This design was run with a modified .lib file in place of the original IHP SG13G2 PDK's. Gate delays, capacitances and power were changed (see the excerpt below), so these are not the results of the original IHP SG13G2. The PDK's .lef, .gds and wire RC files are unchanged.

===== src/rtl/mcs51_timer_array_if.sv =====
// SFR bus bundle shared by the CPU side and the timer array.
`timescale 1ns/1ps
interface mcs51_timer_array_if;
    logic       mem_sel;
    logic [7:0] mem_addr;
    logic       mem_we_n;
    logic       mem_rd_n;
    logic [7:0] mem_wdata;
    logic [7:0] mem_rdata;
    logic       mem_ready;

    modport master (
        output mem_sel, mem_addr, mem_we_n, mem_rd_n, mem_wdata,
        input  mem_rdata, mem_ready
    );

    modport slave (
        input  mem_sel, mem_addr, mem_we_n, mem_rd_n, mem_wdata,
        output mem_rdata, mem_ready
    );
endinterface


===== src/rtl/mcs51_timer_array.sv =====
// mcs51_timer_array: NUM_TIMERS independent 8051-style timer/counters
// (modes 0-3, gate, external events, interrupt enable, overflow strobes)
// mapped as four SFR bytes per channel on the Naive-Memory bus.
`timescale 1ns/1ps
module mcs51_timer_array #(
    parameter int         NUM_TIMERS = 2,
    parameter int         PRESCALE   = 12,
    parameter logic [7:0] BASE_ADDR  = 8'h80
) (
    input  logic                  clk,
    input  logic                  reset_n,
    mcs51_timer_array_if.slave    bus,
    input  logic [NUM_TIMERS-1:0] t_in,
    input  logic [NUM_TIMERS-1:0] gate_in,
    input  logic [NUM_TIMERS-1:0] int_ack,
    output logic [NUM_TIMERS-1:0] irq,
    output logic [NUM_TIMERS-1:0] ovf_pulse
);
    localparam int N = NUM_TIMERS;

    // Shared prescaler
    logic [7:0]   pre_cnt;
    logic         tick;

    // Synchronisers and external event detection
    logic [N-1:0] t_meta;
    logic [N-1:0] t_sync;
    logic [N-1:0] t_last;
    logic [N-1:0] g_meta;
    logic [N-1:0] g_sync;
    logic [N-1:0] ext_event;

    // Architectural registers
    logic [7:0]   tl   [N];
    logic [7:0]   th   [N];
    logic [1:0]   mode [N];
    logic [N-1:0] ct;
    logic [N-1:0] gate;
    logic [N-1:0] tr;
    logic [N-1:0] tf;
    logic [N-1:0] ie;
    logic [N-1:0] trh;
    logic [N-1:0] tfh;

    // Counting datapath results
    logic [7:0]   tl_nxt [N];
    logic [7:0]   th_nxt [N];
    logic [N-1:0] run;
    logic [N-1:0] tf_hw;
    logic [N-1:0] tfh_hw;
    logic [N-1:0] ovf_hw;

    // Bus decode
    logic [7:0]   offset;
    logic         in_map;
    logic         wr_cyc;
    logic         rd_cyc;
    logic [N-1:0] wr_tl;
    logic [N-1:0] wr_th;
    logic [N-1:0] wr_tmod;
    logic [N-1:0] wr_tcon;
    logic [7:0]   rd_val;

    assign tick = (pre_cnt == 8'(PRESCALE - 1));

    // Free-running prescaler; tick marks the last cycle of each period
    always_ff @(posedge clk or negedge reset_n) begin
        if (!reset_n) begin
            pre_cnt <= 8'd0;
        end else if (tick) begin
            pre_cnt <= 8'd0;
        end else begin
            pre_cnt <= pre_cnt + 8'd1;
        end
    end

    // Two-flop synchronisers for the pins; t_in is also sampled once per tick
    always_ff @(posedge clk or negedge reset_n) begin
        if (!reset_n) begin
            t_meta <= '0;
            t_sync <= '0;
            t_last <= '0;
            g_meta <= '0;
            g_sync <= '0;
        end else begin
            t_meta <= t_in;
            t_sync <= t_meta;
            g_meta <= gate_in;
            g_sync <= g_meta;
            if (tick) begin
                t_last <= t_sync;
            end
        end
    end

    // A counted event is a 1 -> 0 change between two consecutive tick samples
    assign ext_event = t_last & ~t_sync;
    assign run       = tr & (~gate | g_sync) & {N{tick}} & (~ct | ext_event);

    assign offset = bus.mem_addr - BASE_ADDR;
    assign in_map = (bus.mem_addr >= BASE_ADDR) && (offset < 8'(4 * N));
    assign wr_cyc = bus.mem_sel & ~bus.mem_we_n;
    assign rd_cyc = bus.mem_sel & ~bus.mem_rd_n;

    // Per-channel, per-register write enables
    always_comb begin
        wr_tl   = '0;
        wr_th   = '0;
        wr_tmod = '0;
        wr_tcon = '0;
        for (int i = 0; i < N; i++) begin
            if (wr_cyc && in_map && (offset[3:2] == 2'(i))) begin
                case (offset[1:0])
                    2'd0:    wr_tl[i]   = 1'b1;
                    2'd1:    wr_th[i]   = 1'b1;
                    2'd2:    wr_tmod[i] = 1'b1;
                    default: wr_tcon[i] = 1'b1;
                endcase
            end
        end
    end

    // Read-data mux; unmapped addresses read as zero
    always_comb begin
        rd_val = 8'h00;
        for (int i = 0; i < N; i++) begin
            if (in_map && (offset[3:2] == 2'(i))) begin
                case (offset[1:0])
                    2'd0:    rd_val = tl[i];
                    2'd1:    rd_val = th[i];
                    2'd2:    rd_val = {4'h0, gate[i], ct[i], mode[i]};
                    default: rd_val = {3'b000, tfh[i], trh[i], ie[i], tf[i], tr[i]};
                endcase
            end
        end
    end

    // Next counter values and hardware flag sets for every mode
    always_comb begin
        for (int i = 0; i < N; i++) begin
            tl_nxt[i] = tl[i];
            th_nxt[i] = th[i];
            tf_hw[i]  = 1'b0;
            tfh_hw[i] = 1'b0;
            ovf_hw[i] = 1'b0;
            case (mode[i])
                2'd0: begin
                    if (run[i]) begin
                        if ({th[i], tl[i][4:0]} == 13'h1FFF) begin
                            th_nxt[i] = 8'h00;
                            tl_nxt[i] = {tl[i][7:5], 5'h00};
                            tf_hw[i]  = 1'b1;
                            ovf_hw[i] = 1'b1;
                        end else begin
                            {th_nxt[i], tl_nxt[i][4:0]} = {th[i], tl[i][4:0]} + 13'd1;
                        end
                    end
                end
                2'd1: begin
                    if (run[i]) begin
                        {th_nxt[i], tl_nxt[i]} = {th[i], tl[i]} + 16'd1;
                        if ({th[i], tl[i]} == 16'hFFFF) begin
                            tf_hw[i]  = 1'b1;
                            ovf_hw[i] = 1'b1;
                        end
                    end
                end
                2'd2: begin
                    if (run[i]) begin
                        if (tl[i] == 8'hFF) begin
                            tl_nxt[i] = th[i];
                            tf_hw[i]  = 1'b1;
                            ovf_hw[i] = 1'b1;
                        end else begin
                            tl_nxt[i] = tl[i] + 8'd1;
                        end
                    end
                end
                default: begin
                    if (run[i]) begin
                        tl_nxt[i] = tl[i] + 8'd1;
                        if (tl[i] == 8'hFF) begin
                            tf_hw[i]  = 1'b1;
                            ovf_hw[i] = 1'b1;
                        end
                    end
                    if (trh[i] && tick) begin
                        th_nxt[i] = th[i] + 8'd1;
                        if (th[i] == 8'hFF) begin
                            tfh_hw[i] = 1'b1;
                        end
                    end
                end
            endcase
        end
    end

    // Register update: CPU writes beat counting, hardware flag sets beat clears
    always_ff @(posedge clk or negedge reset_n) begin
        if (!reset_n) begin
            for (int i = 0; i < N; i++) begin
                tl[i]   <= 8'h00;
                th[i]   <= 8'h00;
                mode[i] <= 2'd0;
            end
            ct        <= '0;
            gate      <= '0;
            tr        <= '0;
            tf        <= '0;
            ie        <= '0;
            trh       <= '0;
            tfh       <= '0;
            ovf_pulse <= '0;
        end else begin
            for (int i = 0; i < N; i++) begin
                tl[i] <= wr_tl[i] ? bus.mem_wdata : tl_nxt[i];
                th[i] <= wr_th[i] ? bus.mem_wdata : th_nxt[i];
                if (wr_tmod[i]) begin
                    mode[i] <= bus.mem_wdata[1:0];
                    ct[i]   <= bus.mem_wdata[2];
                    gate[i] <= bus.mem_wdata[3];
                end
                if (wr_tcon[i]) begin
                    tr[i]  <= bus.mem_wdata[0];
                    ie[i]  <= bus.mem_wdata[2];
                    trh[i] <= bus.mem_wdata[3];
                end
                tf[i]  <= tf_hw[i]  | (wr_tcon[i] ? bus.mem_wdata[1] : (tf[i]  & ~int_ack[i]));
                tfh[i] <= tfh_hw[i] | (wr_tcon[i] ? bus.mem_wdata[4] : (tfh[i] & ~int_ack[i]));
            end
            ovf_pulse <= ovf_hw;
        end
    end

    assign irq = ie & (tf | tfh);

    // Bus response: registered read data and a one-cycle ready per access
    always_ff @(posedge clk or negedge reset_n) begin
        if (!reset_n) begin
            bus.mem_rdata <= 8'h00;
            bus.mem_ready <= 1'b0;
        end else begin
            bus.mem_ready <= wr_cyc | rd_cyc;
            if (rd_cyc) begin
                bus.mem_rdata <= rd_val;
            end
        end
    end

endmodule


===== src/flat_wrapper.sv =====
// flat-port wrapper written by rule: the top's interface ports become plain ports
module mcs51_timer_array_flat 
#(
    parameter int         NUM_TIMERS = 2,
    parameter int         PRESCALE   = 12,
    parameter logic [7:0] BASE_ADDR  = 8'h80
)
  (clk, reset_n, t_in, gate_in, int_ack, irq, ovf_pulse, bus_mem_sel, bus_mem_addr, bus_mem_we_n, bus_mem_rd_n, bus_mem_wdata, bus_mem_rdata, bus_mem_ready);
  mcs51_timer_array_if bus_i ();
  input  logic clk;
  input  logic reset_n;
  input  logic [NUM_TIMERS-1:0] t_in;
  input  logic [NUM_TIMERS-1:0] gate_in;
  input  logic [NUM_TIMERS-1:0] int_ack;
  output logic [NUM_TIMERS-1:0] irq;
  output logic [NUM_TIMERS-1:0] ovf_pulse;
  input wire logic [$bits(bus_i.mem_sel)-1:0] bus_mem_sel;
  input wire logic [$bits(bus_i.mem_addr)-1:0] bus_mem_addr;
  input wire logic [$bits(bus_i.mem_we_n)-1:0] bus_mem_we_n;
  input wire logic [$bits(bus_i.mem_rd_n)-1:0] bus_mem_rd_n;
  input wire logic [$bits(bus_i.mem_wdata)-1:0] bus_mem_wdata;
  output wire logic [$bits(bus_i.mem_rdata)-1:0] bus_mem_rdata;
  output wire logic [$bits(bus_i.mem_ready)-1:0] bus_mem_ready;
  assign bus_i.mem_sel = bus_mem_sel;
  assign bus_i.mem_addr = bus_mem_addr;
  assign bus_i.mem_we_n = bus_mem_we_n;
  assign bus_i.mem_rd_n = bus_mem_rd_n;
  assign bus_i.mem_wdata = bus_mem_wdata;
  assign bus_mem_rdata = bus_i.mem_rdata;
  assign bus_mem_ready = bus_i.mem_ready;
  mcs51_timer_array #(.NUM_TIMERS(NUM_TIMERS), .PRESCALE(PRESCALE), .BASE_ADDR(BASE_ADDR)) u_core (.clk(clk), .reset_n(reset_n), .bus(bus_i), .t_in(t_in), .gate_in(gate_in), .int_ack(int_ack), .irq(irq), .ovf_pulse(ovf_pulse));
endmodule

===== config.mk =====
export PLATFORM = ihp-sg13g2
export DESIGN_NAME = mcs51_timer_array_flat
export DESIGN_NICKNAME = d
export VERILOG_FILES = /design/src/rtl/mcs51_timer_array_if.sv /design/src/rtl/mcs51_timer_array.sv /design/src/flat_wrapper.sv
export SDC_FILE = /design/constraint.sdc
export NUM_CORES = 1
export LEC_CHECK = 0
export BUFFER_PORTS_ARGS = -buffer_cell sg13g2_buf_2
export CELL_PAD_IN_SITES_DETAIL_PLACEMENT = 0
export CELL_PAD_IN_SITES_GLOBAL_PLACEMENT = 1
export CORE_ASPECT_RATIO = 1.1
export CORE_MARGIN = 35
export CORE_UTILIZATION = 30
export CTS_BUF_LIST = sg13g2_buf_16
export DETAILED_ROUTE_END_ITERATION = 8
export HOLD_SLACK_MARGIN = 0.03
export LIB_FILES = /design/modified/sg13g2_stdcell_typ_1p20V_25C.lib
export PLACE_DENSITY = 0.54
export SLEW_MARGIN = 40
export SYNTH_ARGS = -nofsm -noshare
export SYNTH_HDL_FRONTEND = slang
export SYNTH_SLANG_ARGS = --single-unit

===== constraint.sdc =====
create_clock -name clk -period 3.05 [get_ports clk]
set_clock_uncertainty 0.05 [all_clocks]
set_input_delay 0.915 -clock clk [delete_from_list [all_inputs] [get_ports clk]]
set_output_delay 0.915 -clock clk [all_outputs]
set_load 0.01 [all_outputs]

===== ihp-sg13g2_excerpts/config.mk =====
# Excerpt of ihp-sg13g2/config.mk
# The design's config.mk overrides what is set with ?=.
export DONT_USE_CELLS += \
sg13g2_lgcp_1 \
sg13g2_sighold \
sg13g2_slgcp_1 \
sg13g2_dfrbp_2
export IO_PLACER_V ?= Metal2
export IO_PLACER_H ?= Metal3
export CORE_MARGIN ?= 17.5
export PLACE_DENSITY ?= 0.65
export MIN_ROUTING_LAYER    ?= Metal2
export MAX_ROUTING_LAYER    ?= Metal5

===== ihp-sg13g2_excerpts/tech.lef =====
# Excerpt of ihp-sg13g2/lef/sg13g2_tech.lef
LAYER Metal2
  TYPE ROUTING ;
  DIRECTION VERTICAL ;
  PITCH 0.48 ;
  WIDTH 0.20 ;
END Metal2
LAYER Metal3
  TYPE ROUTING ;
  DIRECTION HORIZONTAL ;
  PITCH 0.42 ;
  WIDTH 0.20 ;
END Metal3
LAYER Metal4
  TYPE ROUTING ;
  DIRECTION VERTICAL ;
  PITCH 0.48 ;
  WIDTH 0.20 ;
END Metal4
LAYER Metal5
  TYPE ROUTING ;
  DIRECTION HORIZONTAL ;
  PITCH 0.42 ;
  WIDTH 0.20 ;
END Metal5
# Excerpt of ihp-sg13g2/lef/sg13g2_stdcell.lef
SITE CoreSite
  CLASS CORE ;
  SIZE 0.48 BY 3.78 ;
END CoreSite

===== ihp-sg13g2_excerpts/setRC.tcl =====
# Excerpt of ihp-sg13g2/setRC.tcl
# Resistance in kohm and capacitance in pF, per um of wire. Final timing uses extracted values instead.
set_layer_rc -layer Metal2 -resistance 2.53519E-03 -capacitance 1.69121E-04
set_layer_rc -layer Metal3 -resistance 1.54329E-03 -capacitance 1.82832E-04
set_layer_rc -layer Metal4 -resistance 6.31424E-04 -capacitance 1.66454E-04
set_layer_rc -layer Metal5 -resistance 6.84051E-04 -capacitance 8.57431E-05
set_wire_rc -signal -resistance 2.07259E-03 -capacitance 1.73072E-04
set_wire_rc -clock -resistance 2.48603E-03 -capacitance 1.44812E-04

===== ihp-sg13g2_excerpts/modified/cells.lib =====
/* modified .lib (not the original values) */
/* An excerpt, not the whole library; the values are the modified ones that the flow read. It holds,
   for a selection of cell families, the type with the most instances after synthesis (run 1). It
   also covers part of the worst setup path after synthesis (run 1). Delay tables are given for some
   arcs of that path, cut to the rows and columns near its slews and loads. Of an arc's conditions,
   only those that set its delay on the path are kept. The other tables are samples, cut to their
   first index points. Other cells, attributes and tables are omitted. */
/* /design/modified/sg13g2_stdcell_typ_1p20V_25C.lib (modified) */
library (sg13g2_stdcell_typ_1p20V_25C) {
  delay_model : table_lookup;
  capacitive_load_unit (1,pf);
  leakage_power_unit : "1pW";
  time_unit : "1ns";
  voltage_unit : "1V";
  nom_voltage : 1.2;
  power_lut_template (POWER_7x7ds1) {
    variable_1 : input_transition_time;
    variable_2 : total_output_net_capacitance;
  }
  lu_table_template (TIMING_DELAY_7x7ds1) {
    variable_1 : input_net_transition;
    variable_2 : total_output_net_capacitance;
  }
  power_lut_template (passive_POWER_7x1ds1) {
    variable_1 : input_transition_time;
  }
  cell (sg13g2_a21oi_1) {
    area : 9.072;
    cell_leakage_power : 82.4234;
    pin (Y) {
      direction : "output";
      function : "!((A1*A2)+B1)";
      max_capacitance : 0.3;
      timing () {
        related_pin : "B1";
        timing_sense : negative_unate;
        timing_type : combinational;
        when : "(A1 * !A2)";
        cell_rise (TIMING_DELAY_7x7ds1) {
          index_1 ("0.0186, 0.0966");
          index_2 ("0.001, 0.0234");
          values ( \
            "0.0234535, 0.0942775", \
            "0.0378813, 0.112953" \
          );
        }
      }
    }
    pin (A1) {
      direction : "input";
      capacitance : 0.00313448;
      rise_capacitance : 0.00310536;
      fall_capacitance : 0.0031636;
    }
    pin (A2) {
      direction : "input";
      capacitance : 0.00317147;
      rise_capacitance : 0.00321965;
      fall_capacitance : 0.00312329;
    }
    pin (B1) {
      direction : "input";
      capacitance : 0.00299342;
      rise_capacitance : 0.00306675;
      fall_capacitance : 0.0029201;
    }
  }
  cell (sg13g2_and2_1) {
    area : 9.072;
    cell_leakage_power : 111.464;
    pin (X) {
      direction : "output";
      function : "(A*B)";
      max_capacitance : 0.3;
      timing () {
        related_pin : "A";
        timing_sense : positive_unate;
        timing_type : combinational;
        cell_rise (TIMING_DELAY_7x7ds1) {
          index_1 ("0.0186, 0.0966, 0.174");
          index_2 ("0.001, 0.0234");
          values ( \
            "0.0457453, 0.0932066", \
            "0.0679562, 0.116089", \
            "0.0825316, 0.131235" \
          );
        }
      }
    }
    pin (A) {
      direction : "input";
      capacitance : 0.00249171;
      rise_capacitance : 0.00249348;
      fall_capacitance : 0.00248993;
    }
    pin (B) {
      direction : "input";
      capacitance : 0.0024854;
      rise_capacitance : 0.00253771;
      fall_capacitance : 0.00243309;
    }
  }
  cell (sg13g2_buf_1) {
    area : 7.2576;
    cell_leakage_power : 98.1821;
    pin (X) {
      direction : "output";
      function : "A";
      max_capacitance : 0.3;
      timing () {
        related_pin : "A";
        timing_sense : positive_unate;
        timing_type : combinational;
        cell_rise (TIMING_DELAY_7x7ds1) {
          index_1 ("0.0186, 0.0966");
          index_2 ("0.001, 0.0234");
          values ( \
            "0.0397607, 0.092252", \
            "0.0663794, 0.119382" \
          );
        }
      }
    }
    pin (A) {
      direction : "input";
      capacitance : 0.00224076;
      rise_capacitance : 0.0022698;
      fall_capacitance : 0.00221171;
    }
  }
  cell (sg13g2_dfrbpq_1) {
    area : 48.9888;
    cell_leakage_power : 428.833;
    pin (Q) {
      direction : "output";
      function : "IQ";
      max_capacitance : 0.3;
      timing () {
        related_pin : "CLK";
        timing_sense : non_unate;
        timing_type : rising_edge;
        cell_rise (TIMING_DELAY_7x7ds1) {
          index_1 ("0.0186, 0.0966");
          index_2 ("0.001, 0.0234");
          values ( \
            "0.135991, 0.192754", \
            "0.168678, 0.225941" \
          );
        }
      }
    }
    pin (CLK) {
      direction : "input";
      capacitance : 0.00254811;
      rise_capacitance : 0.0027318;
      fall_capacitance : 0.00233379;
      internal_power () {
        rise_power (passive_POWER_7x1ds1) {
          index_1 ("0.0186, 0.0966");
          values ( \
            "0.0101631, 0.00980766" \
          );
        }
      }
    }
    pin (D) {
      direction : "input";
      capacitance : 0.00130605;
      rise_capacitance : 0.00129677;
      fall_capacitance : 0.00131534;
    }
    pin (RESET_B) {
      direction : "input";
      capacitance : 0.00467973;
      rise_capacitance : 0.00468886;
      fall_capacitance : 0.00467211;
    }
    ff (IQ,IQN) {
      clear : "RESET_B'";
      clocked_on : "CLK";
      next_state : "D";
    }
  }
  cell (sg13g2_inv_1) {
    area : 5.4432;
    cell_leakage_power : 85.6844;
    pin (Y) {
      direction : "output";
      function : "!(A)";
      max_capacitance : 0.3;
      timing () {
        related_pin : "A";
        timing_sense : negative_unate;
        timing_type : combinational;
        cell_rise (TIMING_DELAY_7x7ds1) {
          index_1 ("0.0186, 0.0966, 0.174");
          index_2 ("0.001, 0.0234");
          values ( \
            "0.0185082, 0.0764072", \
            "0.0358501, 0.114641", \
            "0.0445134, 0.144927" \
          );
        }
      }
    }
    pin (A) {
      direction : "input";
      capacitance : 0.00346961;
      rise_capacitance : 0.00353223;
      fall_capacitance : 0.00340701;
    }
  }
  cell (sg13g2_mux2_1) {
    area : 18.144;
    cell_leakage_power : 310.387;
    pin (X) {
      direction : "output";
      function : "(!S*A0)+(S*A1)";
      max_capacitance : 0.3;
      timing () {
        related_pin : "A0";
        timing_sense : positive_unate;
        timing_type : combinational;
        cell_rise (TIMING_DELAY_7x7ds1) {
          index_1 ("0.0186, 0.0966, 0.174");
          index_2 ("0.001, 0.0234");
          values ( \
            "0.0451022, 0.0854183", \
            "0.0653764, 0.105882", \
            "0.0791729, 0.120189" \
          );
        }
      }
      internal_power () {
        related_pin : "S";
        rise_power (POWER_7x7ds1) {
          index_1 ("0.0186, 0.0966, 0.174");
          index_2 ("0.001, 0.0234, 0.039");
          values ( \
            "0.00889523, 0.00926822, 0.00929517", \
            "0.00880572, 0.0091598, 0.00921703", \
            "0.00877515, 0.00905984, 0.0091202" \
          );
        }
      }
    }
    pin (A0) {
      direction : "input";
      capacitance : 0.00325324;
      rise_capacitance : 0.00330292;
      fall_capacitance : 0.00320355;
    }
    pin (A1) {
      direction : "input";
      capacitance : 0.00337499;
      rise_capacitance : 0.00342447;
      fall_capacitance : 0.00332551;
    }
    pin (S) {
      direction : "input";
      capacitance : 0.00590886;
      rise_capacitance : 0.00596301;
      fall_capacitance : 0.00585472;
    }
  }
  cell (sg13g2_nand2_1) {
    area : 7.2576;
    cell_leakage_power : 100.745;
    pin (Y) {
      direction : "output";
      function : "!(A*B)";
      max_capacitance : 0.3;
    }
    pin (A) {
      direction : "input";
      capacitance : 0.00320338;
      rise_capacitance : 0.00324968;
      fall_capacitance : 0.00315708;
    }
    pin (B) {
      direction : "input";
      capacitance : 0.00330571;
      rise_capacitance : 0.00343659;
      fall_capacitance : 0.00317482;
    }
  }
  cell (sg13g2_nand2b_1) {
    area : 9.072;
    pin (Y) {
      direction : "output";
      function : "!(!A_N*B)";
      max_capacitance : 0.3;
      timing () {
        related_pin : "B";
        timing_sense : negative_unate;
        timing_type : combinational;
        cell_fall (TIMING_DELAY_7x7ds1) {
          index_1 ("0.0186, 0.0966");
          index_2 ("0.001, 0.0234");
          values ( \
            "0.0363412, 0.127206", \
            "0.0587223, 0.161247" \
          );
        }
      }
    }
    pin (A_N) {
      direction : "input";
      capacitance : 0.00248882;
      rise_capacitance : 0.00252203;
      fall_capacitance : 0.00245561;
    }
    pin (B) {
      direction : "input";
      capacitance : 0.00335816;
      rise_capacitance : 0.00348952;
      fall_capacitance : 0.00322681;
    }
  }
  cell (sg13g2_nand4_1) {
    area : 10.8864;
    pin (Y) {
      direction : "output";
      function : "!(A*B*C*D)";
      max_capacitance : 0.3;
      timing () {
        related_pin : "D";
        timing_sense : negative_unate;
        timing_type : combinational;
        cell_fall (TIMING_DELAY_7x7ds1) {
          index_1 ("0.0966, 0.174");
          index_2 ("0.001, 0.0234, 0.039");
          values ( \
            "0.104442, 0.278386, 0.396379", \
            "0.12144, 0.300899, 0.419409" \
          );
        }
      }
    }
    pin (A) {
      direction : "input";
      capacitance : 0.00318684;
      rise_capacitance : 0.00322174;
      fall_capacitance : 0.00315193;
    }
    pin (B) {
      direction : "input";
      capacitance : 0.00334148;
      rise_capacitance : 0.00344875;
      fall_capacitance : 0.0032342;
    }
    pin (C) {
      direction : "input";
      capacitance : 0.00336227;
      rise_capacitance : 0.00348365;
      fall_capacitance : 0.00324089;
    }
    pin (D) {
      direction : "input";
      capacitance : 0.00332927;
      rise_capacitance : 0.00346461;
      fall_capacitance : 0.00319394;
    }
  }
  cell (sg13g2_nor2_1) {
    area : 7.2576;
    cell_leakage_power : 77.9481;
    pin (Y) {
      direction : "output";
      function : "!(A+B)";
      max_capacitance : 0.3;
    }
    pin (A) {
      direction : "input";
      capacitance : 0.00343597;
      rise_capacitance : 0.00340376;
      fall_capacitance : 0.00346817;
    }
    pin (B) {
      direction : "input";
      capacitance : 0.00329854;
      rise_capacitance : 0.00338183;
      fall_capacitance : 0.00321523;
    }
  }
  cell (sg13g2_nor3_1) {
    area : 9.072;
    pin (Y) {
      direction : "output";
      function : "!(A+B+C)";
      max_capacitance : 0.3;
      timing () {
        related_pin : "C";
        timing_sense : negative_unate;
        timing_type : combinational;
        cell_fall (TIMING_DELAY_7x7ds1) {
          index_1 ("0.174, 0.3294");
          index_2 ("0.001, 0.0234, 0.039");
          values ( \
            "0.0598103, 0.153787, 0.196343", \
            "0.0751983, 0.2049, 0.259877" \
          );
        }
      }
    }
    pin (A) {
      direction : "input";
      capacitance : 0.00340241;
      rise_capacitance : 0.00335625;
      fall_capacitance : 0.00344856;
    }
    pin (B) {
      direction : "input";
      capacitance : 0.00341515;
      rise_capacitance : 0.00340429;
      fall_capacitance : 0.00342602;
    }
    pin (C) {
      direction : "input";
      capacitance : 0.0032756;
      rise_capacitance : 0.00336308;
      fall_capacitance : 0.00318811;
    }
  }
  cell (sg13g2_nor3_2) {
    area : 16.3296;
    pin (Y) {
      direction : "output";
      function : "!(A+B+C)";
      max_capacitance : 0.6;
      timing () {
        related_pin : "A";
        timing_sense : negative_unate;
        timing_type : combinational;
        cell_rise (TIMING_DELAY_7x7ds1) {
          index_1 ("0.0186, 0.0966");
          index_2 ("0.001, 0.0468, 0.078");
          values ( \
            "0.0698204, 0.274513, 0.411829", \
            "0.0948904, 0.301871, 0.439684" \
          );
        }
      }
      timing () {
        related_pin : "C";
        timing_sense : negative_unate;
        timing_type : combinational;
        cell_rise (TIMING_DELAY_7x7ds1) {
          index_1 ("0.0966, 0.174, 0.3294");
          index_2 ("0.001, 0.0468");
          values ( \
            "0.0695274, 0.282839", \
            "0.0837911, 0.313448", \
            "0.103388, 0.372808" \
          );
        }
      }
    }
    pin (A) {
      direction : "input";
      capacitance : 0.00650845;
      rise_capacitance : 0.00643412;
      fall_capacitance : 0.00658278;
    }
    pin (B) {
      direction : "input";
      capacitance : 0.00649953;
      rise_capacitance : 0.00649767;
      fall_capacitance : 0.00650139;
    }
    pin (C) {
      direction : "input";
      capacitance : 0.00629619;
      rise_capacitance : 0.00648976;
      fall_capacitance : 0.00610261;
    }
  }
  cell (sg13g2_o21ai_1) {
    area : 9.072;
    cell_leakage_power : 115.242;
    pin (Y) {
      direction : "output";
      function : "!((A1+A2)*B1)";
      max_capacitance : 0.3;
      timing () {
        related_pin : "A1";
        timing_sense : negative_unate;
        timing_type : combinational;
        cell_rise (TIMING_DELAY_7x7ds1) {
          index_1 ("0.0186, 0.0966");
          index_2 ("0.001, 0.0234, 0.039");
          values ( \
            "0.0421101, 0.140885, 0.20852", \
            "0.0600694, 0.1613, 0.229113" \
          );
        }
      }
      internal_power () {
        related_pin : "B1";
        rise_power (POWER_7x7ds1) {
          index_1 ("0.0186, 0.0966, 0.174");
          index_2 ("0.001, 0.0234");
          values ( \
            "0.00165709, 0.00215961", \
            "0.00150703, 0.00192866", \
            "0.00165211, 0.00178712" \
          );
        }
      }
    }
    pin (A1) {
      direction : "input";
      capacitance : 0.00384357;
      rise_capacitance : 0.00394917;
      fall_capacitance : 0.00373797;
    }
    pin (A2) {
      direction : "input";
      capacitance : 0.00380828;
      rise_capacitance : 0.0040214;
      fall_capacitance : 0.00359517;
    }
    pin (B1) {
      direction : "input";
      capacitance : 0.00365898;
      rise_capacitance : 0.00376157;
      fall_capacitance : 0.00355639;
    }
  }
  cell (sg13g2_or2_1) {
    area : 9.072;
    cell_leakage_power : 152.81;
    pin (X) {
      direction : "output";
      function : "(A+B)";
      max_capacitance : 0.3;
      timing () {
        related_pin : "A";
        timing_sense : positive_unate;
        timing_type : combinational;
        cell_rise (TIMING_DELAY_7x7ds1) {
          index_1 ("0.0186, 0.0966");
          index_2 ("0.001, 0.0234");
          values ( \
            "0.0411477, 0.0893089", \
            "0.0682772, 0.11682" \
          );
        }
      }
    }
    pin (A) {
      direction : "input";
      capacitance : 0.00286375;
      rise_capacitance : 0.00285279;
      fall_capacitance : 0.0028747;
    }
    pin (B) {
      direction : "input";
      capacitance : 0.00266466;
      rise_capacitance : 0.00272479;
      fall_capacitance : 0.00260451;
    }
  }
  cell (sg13g2_xnor2_1) {
    area : 14.5152;
    cell_leakage_power : 159.709;
    pin (Y) {
      direction : "output";
      function : "!(A^B)";
      max_capacitance : 0.3;
      timing () {
        related_pin : "A";
        timing_sense : non_unate;
        timing_type : combinational;
        cell_rise (TIMING_DELAY_7x7ds1) {
          index_1 ("0.0186, 0.0966, 0.174");
          index_2 ("0.001, 0.0234, 0.039");
          values ( \
            "0.0353575, 0.12117, 0.179626", \
            "0.0532596, 0.142079, 0.200771", \
            "0.0643807, 0.160139, 0.219338" \
          );
        }
      }
    }
    pin (A) {
      direction : "input";
      capacitance : 0.00455365;
      rise_capacitance : 0.00458053;
      fall_capacitance : 0.00452677;
    }
    pin (B) {
      direction : "input";
      capacitance : 0.00412153;
      rise_capacitance : 0.00413878;
      fall_capacitance : 0.00410428;
    }
  }
}

(results with the modified .lib)
# == Word-level counts from Yosys, hierarchy flattened ==
# Cells that the tools add are included.
# totals
regBits,79
latchBits,0
ramBits,0
romBits,0
input_bits,27
wordCells,183
n_memories,0
# op_classes
n_addsub,10
multipliers,0
n_div,0
n_lt_le_gt_ge,2
n_eq_ne,24
shift,0
n_mux,69
bitwise,26
reduce_logical,23
# ops
cell,n
$mux W8,23
$pmux W8 S3,6
$add A8 B1 Y8 const B,5
$mux W1,34
$add A16 B1 Y16 const B,2
$eq A16 B16 Y1 const B,2
$eq A8 B8 Y1 const B,4
$add A13 B1 Y13 const B,2
$eq A13 B13 Y1 const B,2
$mux W5,4
$ne A3 B1 Y1 const B,4
$and A2 B2 Y2,5
$reduce_or A3 Y1,3
$eq A2 B1 Y1 const B,4
$eq A8 B4 Y1 const B,1
$ge A8 B8 Y1 const B,1
$logic_and A1 B1 Y1,8
$logic_not A2 Y1,4
$lt A8 B4 Y1 const B,1
$ne A2 B1 Y1 const B,4
$reduce_and A4 Y1,2
$reduce_bool A4 Y1,2
$sub A8 B8 Y8 const B,1
$and A1 B1 Y1,6
other kinds (8),24

# == Longest topological paths before layout ==
# Gate-level depths: netlist (run 1).
# depth
word_depth,8
mapped_depth,8
mapped_depth_nobuf,6

# == Least setup slack after synthesis (run 1) ==
# No wires, ideal clock.
# synth_path
kind,input port to flip-flop
startpoint,in bus_mem_addr[3]
endpoint,reg u_core.tf[0]
setup_time_ns,0.104
arrival_time_ns,1.685
required_ns,2.896
setup_slack_ns,1.211
path_stages,6
path_buffers,0
path_cell_list,nor3_2 > nand4_1 > nor3_2 > nor3_1 > a21oi_1 > nand2b_1
# synth_via
elab_chain_cells,8
elab_cells_between_ends,10
classes_between,1 x add/sub; 2 x order compare; 2 x mux; 1 x bitwise; 4 x reduce/logical
# synth_lines
item,line,text
"start, declared",flat_wrapper.sv:18,input wire logic [$bits(bus_i.mem_addr)-1:0] bus_mem_addr;
$sub A8 B8 Y8,mcs51_timer_array.sv:100,assign offset = bus.mem_addr - BASE_ADDR;
$lt A8 B4 Y1,mcs51_timer_array.sv:101,assign in_map = (bus.mem_addr >= BASE_ADDR) && (offset < 8'(4 * N));
$logic_and A1 B1 Y1,mcs51_timer_array.sv:101,
$logic_and A1 B1 Y1,mcs51_timer_array.sv:112,if (wr_cyc && in_map && (offset[3:2] == 2'(i))) begin
$logic_and A1 B1 Y1 *,mcs51_timer_array.sv:112,
$mux W1 *,mcs51_timer_array.sv:112,
$mux W1 *,mcs51_timer_array.sv:228,tf[i] <= tf_hw[i] | (wr_tcon[i] ? bus.mem_wdata[1] : (tf[i] & ~int_ack[i]));
$or A1 B1 Y1 *,mcs51_timer_array.sv:228,
"end signal, assigned by index",mcs51_timer_array.sv:228,
"end, declared",mcs51_timer_array.sv:40,logic [N-1:0] tf;
# Mark *: on every way between the ends. The rest lies on a longest branch, timed or not.
# A chain may end at the register's enable or synchronous reset.

# == Worst setup path in the final report (run 1) ==
# layout_path
startpoint,in bus_mem_addr[3]
endpoint,reg u_core.th[5] in the netlist's numbering
# layout_via
elab_chain_cells,8
elab_cells_between_ends,14
classes_between,1 x add/sub; 2 x order compare; 4 x eq/ne; 2 x mux; 5 x reduce/logical
# layout_lines
item,line,text
$sub A8 B8 Y8,mcs51_timer_array.sv:100,
$lt A8 B4 Y1,mcs51_timer_array.sv:101,
$logic_and A1 B1 Y1,mcs51_timer_array.sv:101,
$logic_and A1 B1 Y1,mcs51_timer_array.sv:112,
$logic_and A1 B1 Y1 *,mcs51_timer_array.sv:112,
$mux W1 *,mcs51_timer_array.sv:112,
$ne A3 B1 Y1 (no line) (tied with other cells),n/a,
$reduce_and A4 Y1 (no line),n/a,
"end signal, assigned by index",mcs51_timer_array.sv:217,th[i] <= wr_th[i] ? bus.mem_wdata : th_nxt[i];
"end, declared",mcs51_timer_array.sv:35,logic [7:0] th [N];
# Marks and branches as above.

# == The excerpt's cells in the synthesized netlist (run 1) ==
# synth_cell_usage
cell,n,total_area_um2
dfrbpq_1,79,3870.1
nand2_1,56,406.4
o21ai_1,45,408.2
a21oi_1,40,362.9
buf_1,38,275.8
inv_1,26,141.5
mux2_1,23,417.3
xnor2_1,20,290.3
nor2_1,14,101.6
nand4_1,13,141.5
and2_1,13,117.9
nand2b_1,8,72.6
nor3_1,7,63.5
nor3_2,3,49.0
or2_1,3,27.2
types not in the excerpt (17),86,1268.1
total,474,8014.0

# == Cell delays on the worst setup path before layout (run 1) ==
# No wires, ideal clock.
# synth_path_start
kind,input port to flip-flop
port_arrival_ns,0.9150
# synth_path_arcs
cell,arc,edges,input_transition_ns,output_load_pF,arc_delay_ns,out_arrival_ns
nor3_2,A to Y,fall to rise,0.0000,0.0104,0.1056,1.0206
nand4_1,D to Y,rise to fall,0.0995,0.0192,0.2462,1.2668
nor3_2,C to Y,fall to rise,0.2327,0.0326,0.2598,1.5265
nor3_1,C to Y,rise to fall,0.2561,0.0029,0.0776,1.6041
a21oi_1,B1 to Y,fall to rise,0.0587,0.0035,0.0390,1.6431
nand2b_1,B to Y,rise to fall,0.0330,0.0013,0.0418,1.6849
# synth_capture
arrival_time_ns,1.6849
required_ns,2.8963
setup_slack_ns,1.2114

(results with the modified .lib)
==> impl_metrics.csv, run 1 <==
group,metric,value,unit
final_layout,drive_gt1_share,12.7,%
drt,ant_nets,0,
worst_setup_path,crit_chain,"buf_2 > nor3_2 > nand4_1 > nor2b_1 > buf_1 > nand2_1 > o21ai_1",
pwr,peakVddDrop,0.00210,V
drt,dr.pass1.iters,4,
final_layout,n_antenna_cell,0,
sta,slew_headroom,85.4,%
drt,via_per_inst,6.57,
grt,grt_usage,4.39,%
place,place_inst,503,
pwr,p_leak,1460,nW
worst_setup_path,crit_type,"in -> reg",
place,routabilityCongestion,0.495,
run_status,outcome,"finished with violations",
drt,routed_wl,17800,um
sta,setup_tns,0,ns
final_layout,layout_common_cells,"79 x dfrbpq_1, 56 x nand2_1, 45 x o21ai_1",
min_path,hp-class,"reg -> reg",
floorplanning,die_h,241,um
pwr,netSwitchingFraction,19.5,%
floorplanning,num_io_pins,40,
pwr,power_frac_seq,56.3,%
drt,drtIter0Drc,147,
pwr,clock_power_share,36.9,%
clocking,post-cts-setup-buffers,0,
sta,clock.fmax,0.501,GHz
floorplanning,taps,0,
drt,drcViolationCount,0,
drt,vias,3422,
clocking,clk_latency,0.17,ns
yosys,avgSynthCellArea,16.9,um^2
sta,post-route-period-util,65.4,%
floorplanning,die_x,226,um
sta,slew_violations,0,
floorplanning,start_util,31.0,%
pwr,switchingPower,505,uW
run_status,violations,"max-fanout violations",
clocking,htreeDepth,4,
floorplanning,rows,44,
worst_setup_path,slowest_delay,0.36,ns
yosys,synth_nets,501,
floorplanning,core,25900,um^2
yosys,syn_inst,474,
clocking,clockRootBuffer,"buf_16",
sta,rsz0062_at_grt,"no",
worst_setup_path,cp_max_fo,8,
grt,gr-total-overflow,0,
yosys,ys.flop_type,"dfrbpq_1",
worst_setup_path,start_kind,"primary input",
place,dpl.hpwl,13700,um
pwr,p_comb_share,6.8,%
clocking,cts-resized-gates,0,
final_layout,final_cells,521,
clocking,cts_buffers,17,
clocking,clockBufferDepth,2,
place,port_buffers,39,
yosys,syn_area,8010,um^2
yosys,ys_types,32,
yosys,synth_seq_area_share,48.3,%
grt,antenna_found_initial,0,
pwr,powerDensity,285,nW/um^2
final_layout,final_common_cell,"dfrbpq_1",
sta,finalCriticalPeriod,1.99,ns
drt,wl_per_cell,34.1,um
worst_setup_path,end_kind,"flop",
flow_run,cap_violations,0,
grt,grt_pass1_vias,3507,
final_layout,num-nets-final,549,
sta,tightest_slew,0.366,ns
final_layout,fin_util,35.0,%
grt,grt_pass1_wl,26200,um
clocking,cts_tree,"done",
pwr,p_int,2.08,mW
worst_setup_path,cp.arrival,2.00,ns
sta,finalHoldViolations,0,
pwr,total_power,2.58,mW
floorplanning,die_area,54500,um^2
final_layout,syn2layout_area_growth,13.0,%
sta,drv_fanout,1,
yosys,synth-warning-count,1,
clocking,clock-sinks,79,
sta,finalSetupViolations,0,
worst_setup_path,cp_data_required_time,3.06,ns
grt,grt_max_degree,17,
clocking,cts_hold_buf,0,
worst_setup_path,critPathSlowestCell,"nor2b_1",
clocking,clkTransAtPathRegs,0.02,ns
yosys,ys_ff_latch,79,
worst max-delay path, delay by kind of cell:
family,cells,cell delay [ns]
AND/OR/NAND/NOR,4,0.80
buffers and inverters,2,0.25
AO/OA/AOI/OAI,1,0.03
layer usage:
layer	up-vias	wire length (um)	GRT usage, %
Metal4	0	255	0
Metal3	49	8670	7.70
Metal5	-	0	0
Metal2	1571	8850	10.1
Metal1	1802	-	-
flip-flops by register name, indices dropped and copies added, names as in the netlist, 4 cells and up:
| register | cells |
|---|---|
| u_core.pre_cnt | 8 |
| u_core.th | 16 |
| u_core.mode | 4 |
| u_core.bus.mem_rdata | 8 |
| u_core.tl | 16 |
final cells by class:
cell class	instances	area (um^2)
Fill cell	1668	16800
Clock inverter	1	5.44
Sequential cell	79	3870
Inverter	26	142
Clock buffer	17	771
Timing Repair Buffer	74	608
Multi-Input combinational cell	324	3660
power by group through the flow:
stage	Sequential, mW	Combinational (mW)	Clock [mW]
after global routing	1.46	0.196	1.01
after global placement	1.46	0.176	0
final	1.46	0.176	0.952
after CTS	1.46	0.178	0.971
after detailed placement	1.46	0.178	0
after floorplan	1.43	0.129	0
kinds of logic (layout without fill, tap and decap cells):
family	count (synthesis)	after routing	synth area share (%)
compound gates	98	98	11.6
xor+xnor	23	23	4.17
buf+inv	71	118	6.00
flops	79	79	48.3
mux	34	34	10.4
simple gates	169	169	19.5
path summary, 6_finish.rpt:
kind	start	end	slack, ns	depth (start not counted)
hold / removal	u_core.t_meta[1]	u_core.t_sync[1]	0.11	0
setup / recovery	bus_mem_addr[3]	u_core.th[5]	1.06	7
max in group asynchronous	reset_n	u_core.bus.mem_rdata[5]	1.48	4
hold reg to reg	u_core.t_meta[1]	u_core.t_sync[1]	0.11	0
min in group asynchronous	reset_n	u_core.tl[0]	0.89	1
setup reg to reg	u_core.pre_cnt[0]	u_core.tl[7]	1.60	9
cell usage after synthesis, drive strengths merged (10+ instances only):
| cell type | number | area [um^2] |
|---|---|---|
| xnor2 | 20 | 290 |
| mux4 | 11 | 419 |
| nand4 | 13 | 142 |
| a21oi | 40 | 363 |
| inv | 26 | 142 |
| and2 | 13 | 118 |
| nor3 | 10 | 112 |
| nor2 | 16 | 123 |
| nand3 | 21 | 191 |
| nand2 | 57 | 417 |
| o21ai | 45 | 408 |
| dfrbpq | 79 | 3870 |
| nor2b | 10 | 94.3 |
| mux2 | 23 | 417 |
| buf | 45 | 339 |
stage by stage:
step                      area [um^2]  hold WS (ns)  setup WS (ns)
after floorplan                  8010         0.109           1.21
after global placement           8280         0.110          0.919
after detailed placement         8280         0.109          0.902
after CTS                        9060         0.114           1.08
after global routing             9060         0.117          0.930
final                            9060         0.114           1.06
Power figures use the tool's default switching activity.
==> run 2, diff against run 1 <==
- PLACE_DENSITY: 0.54 -> 0.56
- clock period: 3.05 -> 1.6 ns (I/O delays scaled with it)
(results with the modified .lib)
==> run 2 against run 1 <==
- the flow still finishes with violations (max-fanout violations)
- worst setup slack lost 0.84 ns
- sequential power grew 90%
- critical path depth is the same
- first-iteration DRC count is the same
- via count grew 1.3%
- routed wire length shrank 0.56%
- largest power group unchanged
- largest cell class unchanged
- global-route usage is essentially flat
- utilization grew 0.41 points
- flip-flop and latch count is the same
- combinational power grew 90%
- critical endpoint is now u_core.tfh[0]
- die area is the same
- register-to-register slack lost 1.4 ns
==> impl_metrics.csv, run 2 (same netlist as run 1, synthesis figures left out) <==
group,metric,value,unit
grt,grt_max_degree,17,
worst_setup_path,cp_max_fo,8,
worst_setup_path,cp.arrival,1.39,ns
sta,rsz0062_at_grt,"no",
floorplanning,core,25900,um^2
clocking,clockRootBuffer,"buf_16",
grt,grt_pass1_vias,3596,
worst_setup_path,r2r-end,"u_core.tfh[0]",
final_layout,layout_common_cells,"79 x dfrbpq_1, 56 x nand2_1, 49 x buf_2",
final_layout,syn2layout_area_growth,14.4,%
clocking,clock-sinks,79,
min_path,hp-class,"reg -> reg",
drt,wl_metal4,310,um
drt,wl_metal3,8620,um
clocking,post-cts-setup-buffers,0,
worst_setup_path,crit_path_start,"u_core.pre_cnt[5]",
flow_run,cap_violations,0,
floorplanning,rows,44,
sta,slew_violations,0,
clocking,cts_hold_buf,0,
drt,wl_per_cell,33.2,um
worst_setup_path,crit_type,"reg -> reg",
sta,finalCriticalPeriod,1.39,ns
pwr,power_frac_seq,56.7,%
drt,drcViolationCount,0,
floorplanning,taps,0,
sta,finalHoldViolations,0,
sta,setup_tns,0,ns
clocking,htreeDepth,4,
final_layout,final_common_cell,"dfrbpq_1",
grt,grt_usage,4.39,%
pwr,clock_power_share,36.5,%
clocking,cts_tree,"done",
place,routabilityCongestion,0.499,
drt,routed_wl,17700,um
pwr,p_int,3.96,mW
run_status,outcome,"finished with violations",
sta,slew_headroom,87.1,%
sta,post-route-period-util,86.6,%
pwr,total_power,4.90,mW
final_layout,drive_gt1_share,14.3,%
final_layout,multi_input_area,3660,um^2
worst_setup_path,crit_path_end,"u_core.tfh[0]",
sta,tightest_slew,0.323,ns
worst_setup_path,end_kind,"flop",
sta,drv_fanout,1,
pwr,p_comb_share,6.8,%
drt,ant_nets,0,
floorplanning,start_util,31.0,%
drt,drtIter0Drc,147,
sta,finalSetupViolations,0,
pwr,peakVddDrop,0.0142,V
clocking,clockBufferDepth,2,
pwr,powerDensity,535,nW/um^2
clocking,clkTransAtPathRegs,0.02,ns
floorplanning,die_x,226,um
drt,wl_metal2,8750,um
grt,gr-total-overflow,0,
worst_setup_path,reg2reg_from,"u_core.pre_cnt[5]",
final_layout,num-nets-final,561,
clocking,cts-resized-gates,0,
clocking,clk_latency,0.17,ns
pwr,netSwitchingFraction,19.2,%
run_status,violations,"max-fanout violations",
place,port_buffers,39,
final_layout,seqCellArea,3870,um^2
drt,vias,3468,
final_layout,largestRegisters,"u_core.th (16), u_core.tl (16)",
sta,clock.fmax,0.722,GHz
worst_setup_path,start_kind,"flop",
final_layout,n_antenna_cell,0,
worst_setup_path,worstRegToRegCells,7,
worst_setup_path,cp_data_required_time,1.61,ns
drt,via_per_inst,6.51,
grt,grt_pass1_wl,26600,um
pwr,switchingPower,939,uW
drt,dr.pass1.iters,4,
clocking,cts_buffers,17,
floorplanning,num_io_pins,40,
grt,antenna_found_initial,0,
worst_setup_path,r2r_setup_slack,0.21,ns
place,dpl.hpwl,13700,um
pwr,p_leak,1450,nW
floorplanning,die_area,54500,um^2
final_layout,fill_cells,1669,
floorplanning,die_h,241,um
[run 2: cell count changes in the layout (fill, tap and decap cells not counted)]
cell	delta
buf_1	+2
buf_2	+10
[run 2: how the worst min path moves through the flow]
| stage | start | to | slack [ns] | cells past startpoint |
|---|---|---|---|---|
| 4_1_cts | u_core.t_meta[0] | u_core.t_sync[0] | 0.11 | 0 |
| 5_1_grt | u_core.t_meta[0] | u_core.t_sync[0] | 0.12 | 0 |
| 6_report | u_core.t_meta[0] | u_core.t_sync[0] | 0.11 | 0 |
| 3_5_place_dp | u_core.g_meta[1] | u_core.g_sync[1] | 0.11 | 0 |
| 3_3_place_gp | u_core.g_meta[1] | u_core.g_sync[1] | 0.11 | 0 |
| 2_1_floorplan | u_core.g_meta[0] | u_core.g_sync[0] | 0.11 | 0 |
[run 2: per-stage QoR]
step | hold slack, ns | instances | util [%] | area [um^2] | setup slack [ns]
global placement | 0.110 | 514 | 32.4 | 8380 | 0.112
CTS | 0.114 | 533 | 35.4 | 9160 | 0.192
floorplan | 0.109 | 474 | - | 8010 | 0.196
detailed placement | 0.112 | 515 | 32.4 | 8390 | 0.0901
finish | 0.115 | 533 | 35.4 | 9160 | 0.214
global route | 0.116 | 533 | 35.4 | 9160 | 0.0489
[run 2: power groups by stage]
stage / Sequential (mW) / Clock, mW / Combinational (mW)
after floorplan: 2.72 / 0 / 0.247
after global placement: 2.80 / 0 / 0.334
after detailed placement: 2.79 / 0 / 0.335
after CTS: 2.78 / 1.83 / 0.338
after global routing: 2.80 / 1.91 / 0.372
final: 2.78 / 1.79 / 0.335
[run 2: critical path, stage by stage (launching register included)]
cell      delay [ns]
dfrbpq_1        0.17
nand2b_1        0.12
nor4_2          0.28
buf_2           0.17
buf_2           0.08
buf_1           0.12
nand4_1         0.20
nand2_1         0.07
[run 2: final cells by class]
class / instances / share of cell area [%]
flip-flops and latches: 79 / 42.2
multi-input cells: 324 / 40.0
clock buffers: 17 / 8.41
repair buffers: 86 / 7.78
inverters: 26 / 1.54
clock inverters: 1 / 0.0594
[run 2: layer usage]
layer | share of wire [%] | global-route usage [%]
Metal5 | 0 | 0
Metal4 | 1.8 | 0
Metal3 | 49 | 7.85
Metal2 | 50 | 9.88
==> run 3, diff against run 2 <==
- clock period: 1.6 -> 1.25 ns (I/O delays scaled with it)
(results with the modified .lib)
==> run 3 against run 2 <==
- the run still ends with max-fanout violations unresolved
- first-iteration DRC count is 16% lower
- via count is 3.2% higher
- clock-buffer cell count stayed put
==> impl_metrics.csv, run 3 (same netlist as run 1, synthesis figures left out) <==
group,metric,value,unit
clocking,clockRootBuffer,"buf_16",
clocking,clkTransAtPathRegs,0.02,ns
clocking,cts_tree,"done",
clocking,htreeDepth,4,
sta,clock.fmax,0.899,GHz
worst_setup_path,path_buf_inv,1,
pwr,powerDensity,665,nW/um^2
sta,setup_tns,0,ns
floorplanning,num_io_pins,40,
final_layout,num-nets-final,585,
grt,grt_max_degree,17,
grt,grt_usage,4.46,%
floorplanning,core,25900,um^2
worst_setup_path,end_kind,"flop",
grt,grt_pass1_wl,27000,um
worst_setup_path,slowest_delay,0.17,ns
place,routabilityCongestion,0.510,
sta,slew_violations,0,
worst_setup_path,cp_max_fo,7,
final_layout,syn2layout_area_growth,18.6,%
grt,gr-total-overflow,0,
worst_setup_path,crit_type,"reg -> reg",
place,dpl.hpwl,13800,um
run_status,violations,"max-fanout violations",
drt,drtIter0Drc,124,
floorplanning,rows,44,
min_path,hp-class,"reg -> reg",
sta,drv_fanout,1,
final_layout,largestRegisters,"u_core.th (16), u_core.tl (16)",
worst_setup_path,cp_top_family,"simple AND/OR/NAND/NOR gates",
sta,finalSetupViolations,0,
floorplanning,die_x,226,um
pwr,p_leak,1430,nW
worst_setup_path,crit_chain,"or2_1 > nor4_2 > buf_4 > nand2_1 > nor4_2 > nor3_1 > a21o_1",
drt,wl_per_cell,31.6,um
run_status,outcome,"finished with violations",
worst_setup_path,cp.arrival,1.13,ns
clocking,clockBufferDepth,2,
final_layout,design_area,9510,um^2
clocking,clk_latency,0.18,ns
worst_setup_path,critPathSlowestCell,"dfrbpq_2",
flow_run,cap_violations,0,
floorplanning,die_h,241,um
drt,dr.pass1.iters,4,
worst_setup_path,cp_data_required_time,1.26,ns
clocking,clock-sinks,79,
grt,antenna_found_initial,0,
drt,ant_nets,0,
floorplanning,die_area,54500,um^2
drt,routed_wl,17600,um
drt,vias,3578,
pwr,peakVddDrop,0.0197,V
final_layout,layout_common_cells,"77 x dfrbpq_1, 55 x nand2_1, 54 x buf_2",
sta,slew_headroom,89.7,%
sta,tightest_slew,0.259,ns
sta,finalHoldViolations,0,
floorplanning,start_util,31.0,%
final_layout,n_antenna_cell,0,
sta,post-route-period-util,89.0,%
worst_setup_path,start_kind,"flop",
floorplanning,taps,0,
drt,via_per_inst,6.42,
final_layout,final_common_cell,"dfrbpq_1",
drt,drcViolationCount,0,
clocking,cts_hold_buf,0,
sta,finalCriticalPeriod,1.11,ns
clocking,cts_buffers,17,
grt,grt_pass1_vias,3827,
place,port_buffers,39,
worst_setup_path,path_common_cell,"nor4_2",
final_layout,drive_gt1_share,17.6,%
place,detailed_place.area,8670,um^2
run 3: stage by stage:
stage / std cells / setup WS, ns / hold WS [ns] / utilization, % / power [mW]
floorplan: 474 / -0.0474 / 0.109 / - / 3.80
global placement: 535 / -0.0501 / 0.110 / 33.5 / 4.02
detailed placement: 535 / -0.0370 / 0.112 / 33.5 / 4.03
CTS: 553 / 0.0444 / 0.115 / 36.5 / 6.37
global route: 557 / -0.00189 / 0.103 / 36.8 / 6.57
finish: 557 / 0.138 / 0.111 / 36.8 / 6.32
run 3: cell type report:
class	instances	area, um^2
Clock buffer	17	771
Clock inverter	1	5.44
Inverter	26	142
Multi-Input combinational cell	324	3690
Sequential cell	79	3870
Fill cell	1645	16400
Timing Repair Buffer	110	1030
run 3: power by group:
part | total, mW | switching, mW | internal (mW)
registers | 3.54 | 0.164 | 3.37
clock network | 2.32 | 0.821 | 1.49
logic | 0.470 | 0.256 | 0.214
run 3: path summary, 6_finish.rpt:
path,start,to,slack [ns],depth (start not counted)
min in group asynchronous,reset_n,u_core.th[4],0.43,2
min reg2reg,u_core.t_meta[0],u_core.t_sync[0],0.11,0
max,u_core.pre_cnt[4],u_core.tl[15],0.14,7
min,u_core.t_meta[0],u_core.t_sync[0],0.11,0
max in group asynchronous,reset_n,u_core.gate[0],0.49,3
max reg2reg,u_core.pre_cnt[4],u_core.tl[15],0.14,7
run 3: what timing repair did:
| action | in CTS | in global routing |
|---|---|---|
| endpoints found under the setup margin | 0 | 31 |
| setup buffers | 0 | 4 |
| gates resized for setup | 0 | 6 |
run 3: per-layer routing:
layer	wire length [um]	GRT usage, %	vias to the layer above
Metal1	-	-	1882
Metal2	9110	10.4	1664
Metal3	8300	7.61	32
Metal4	177	0.126	0
Metal5	0	0	-
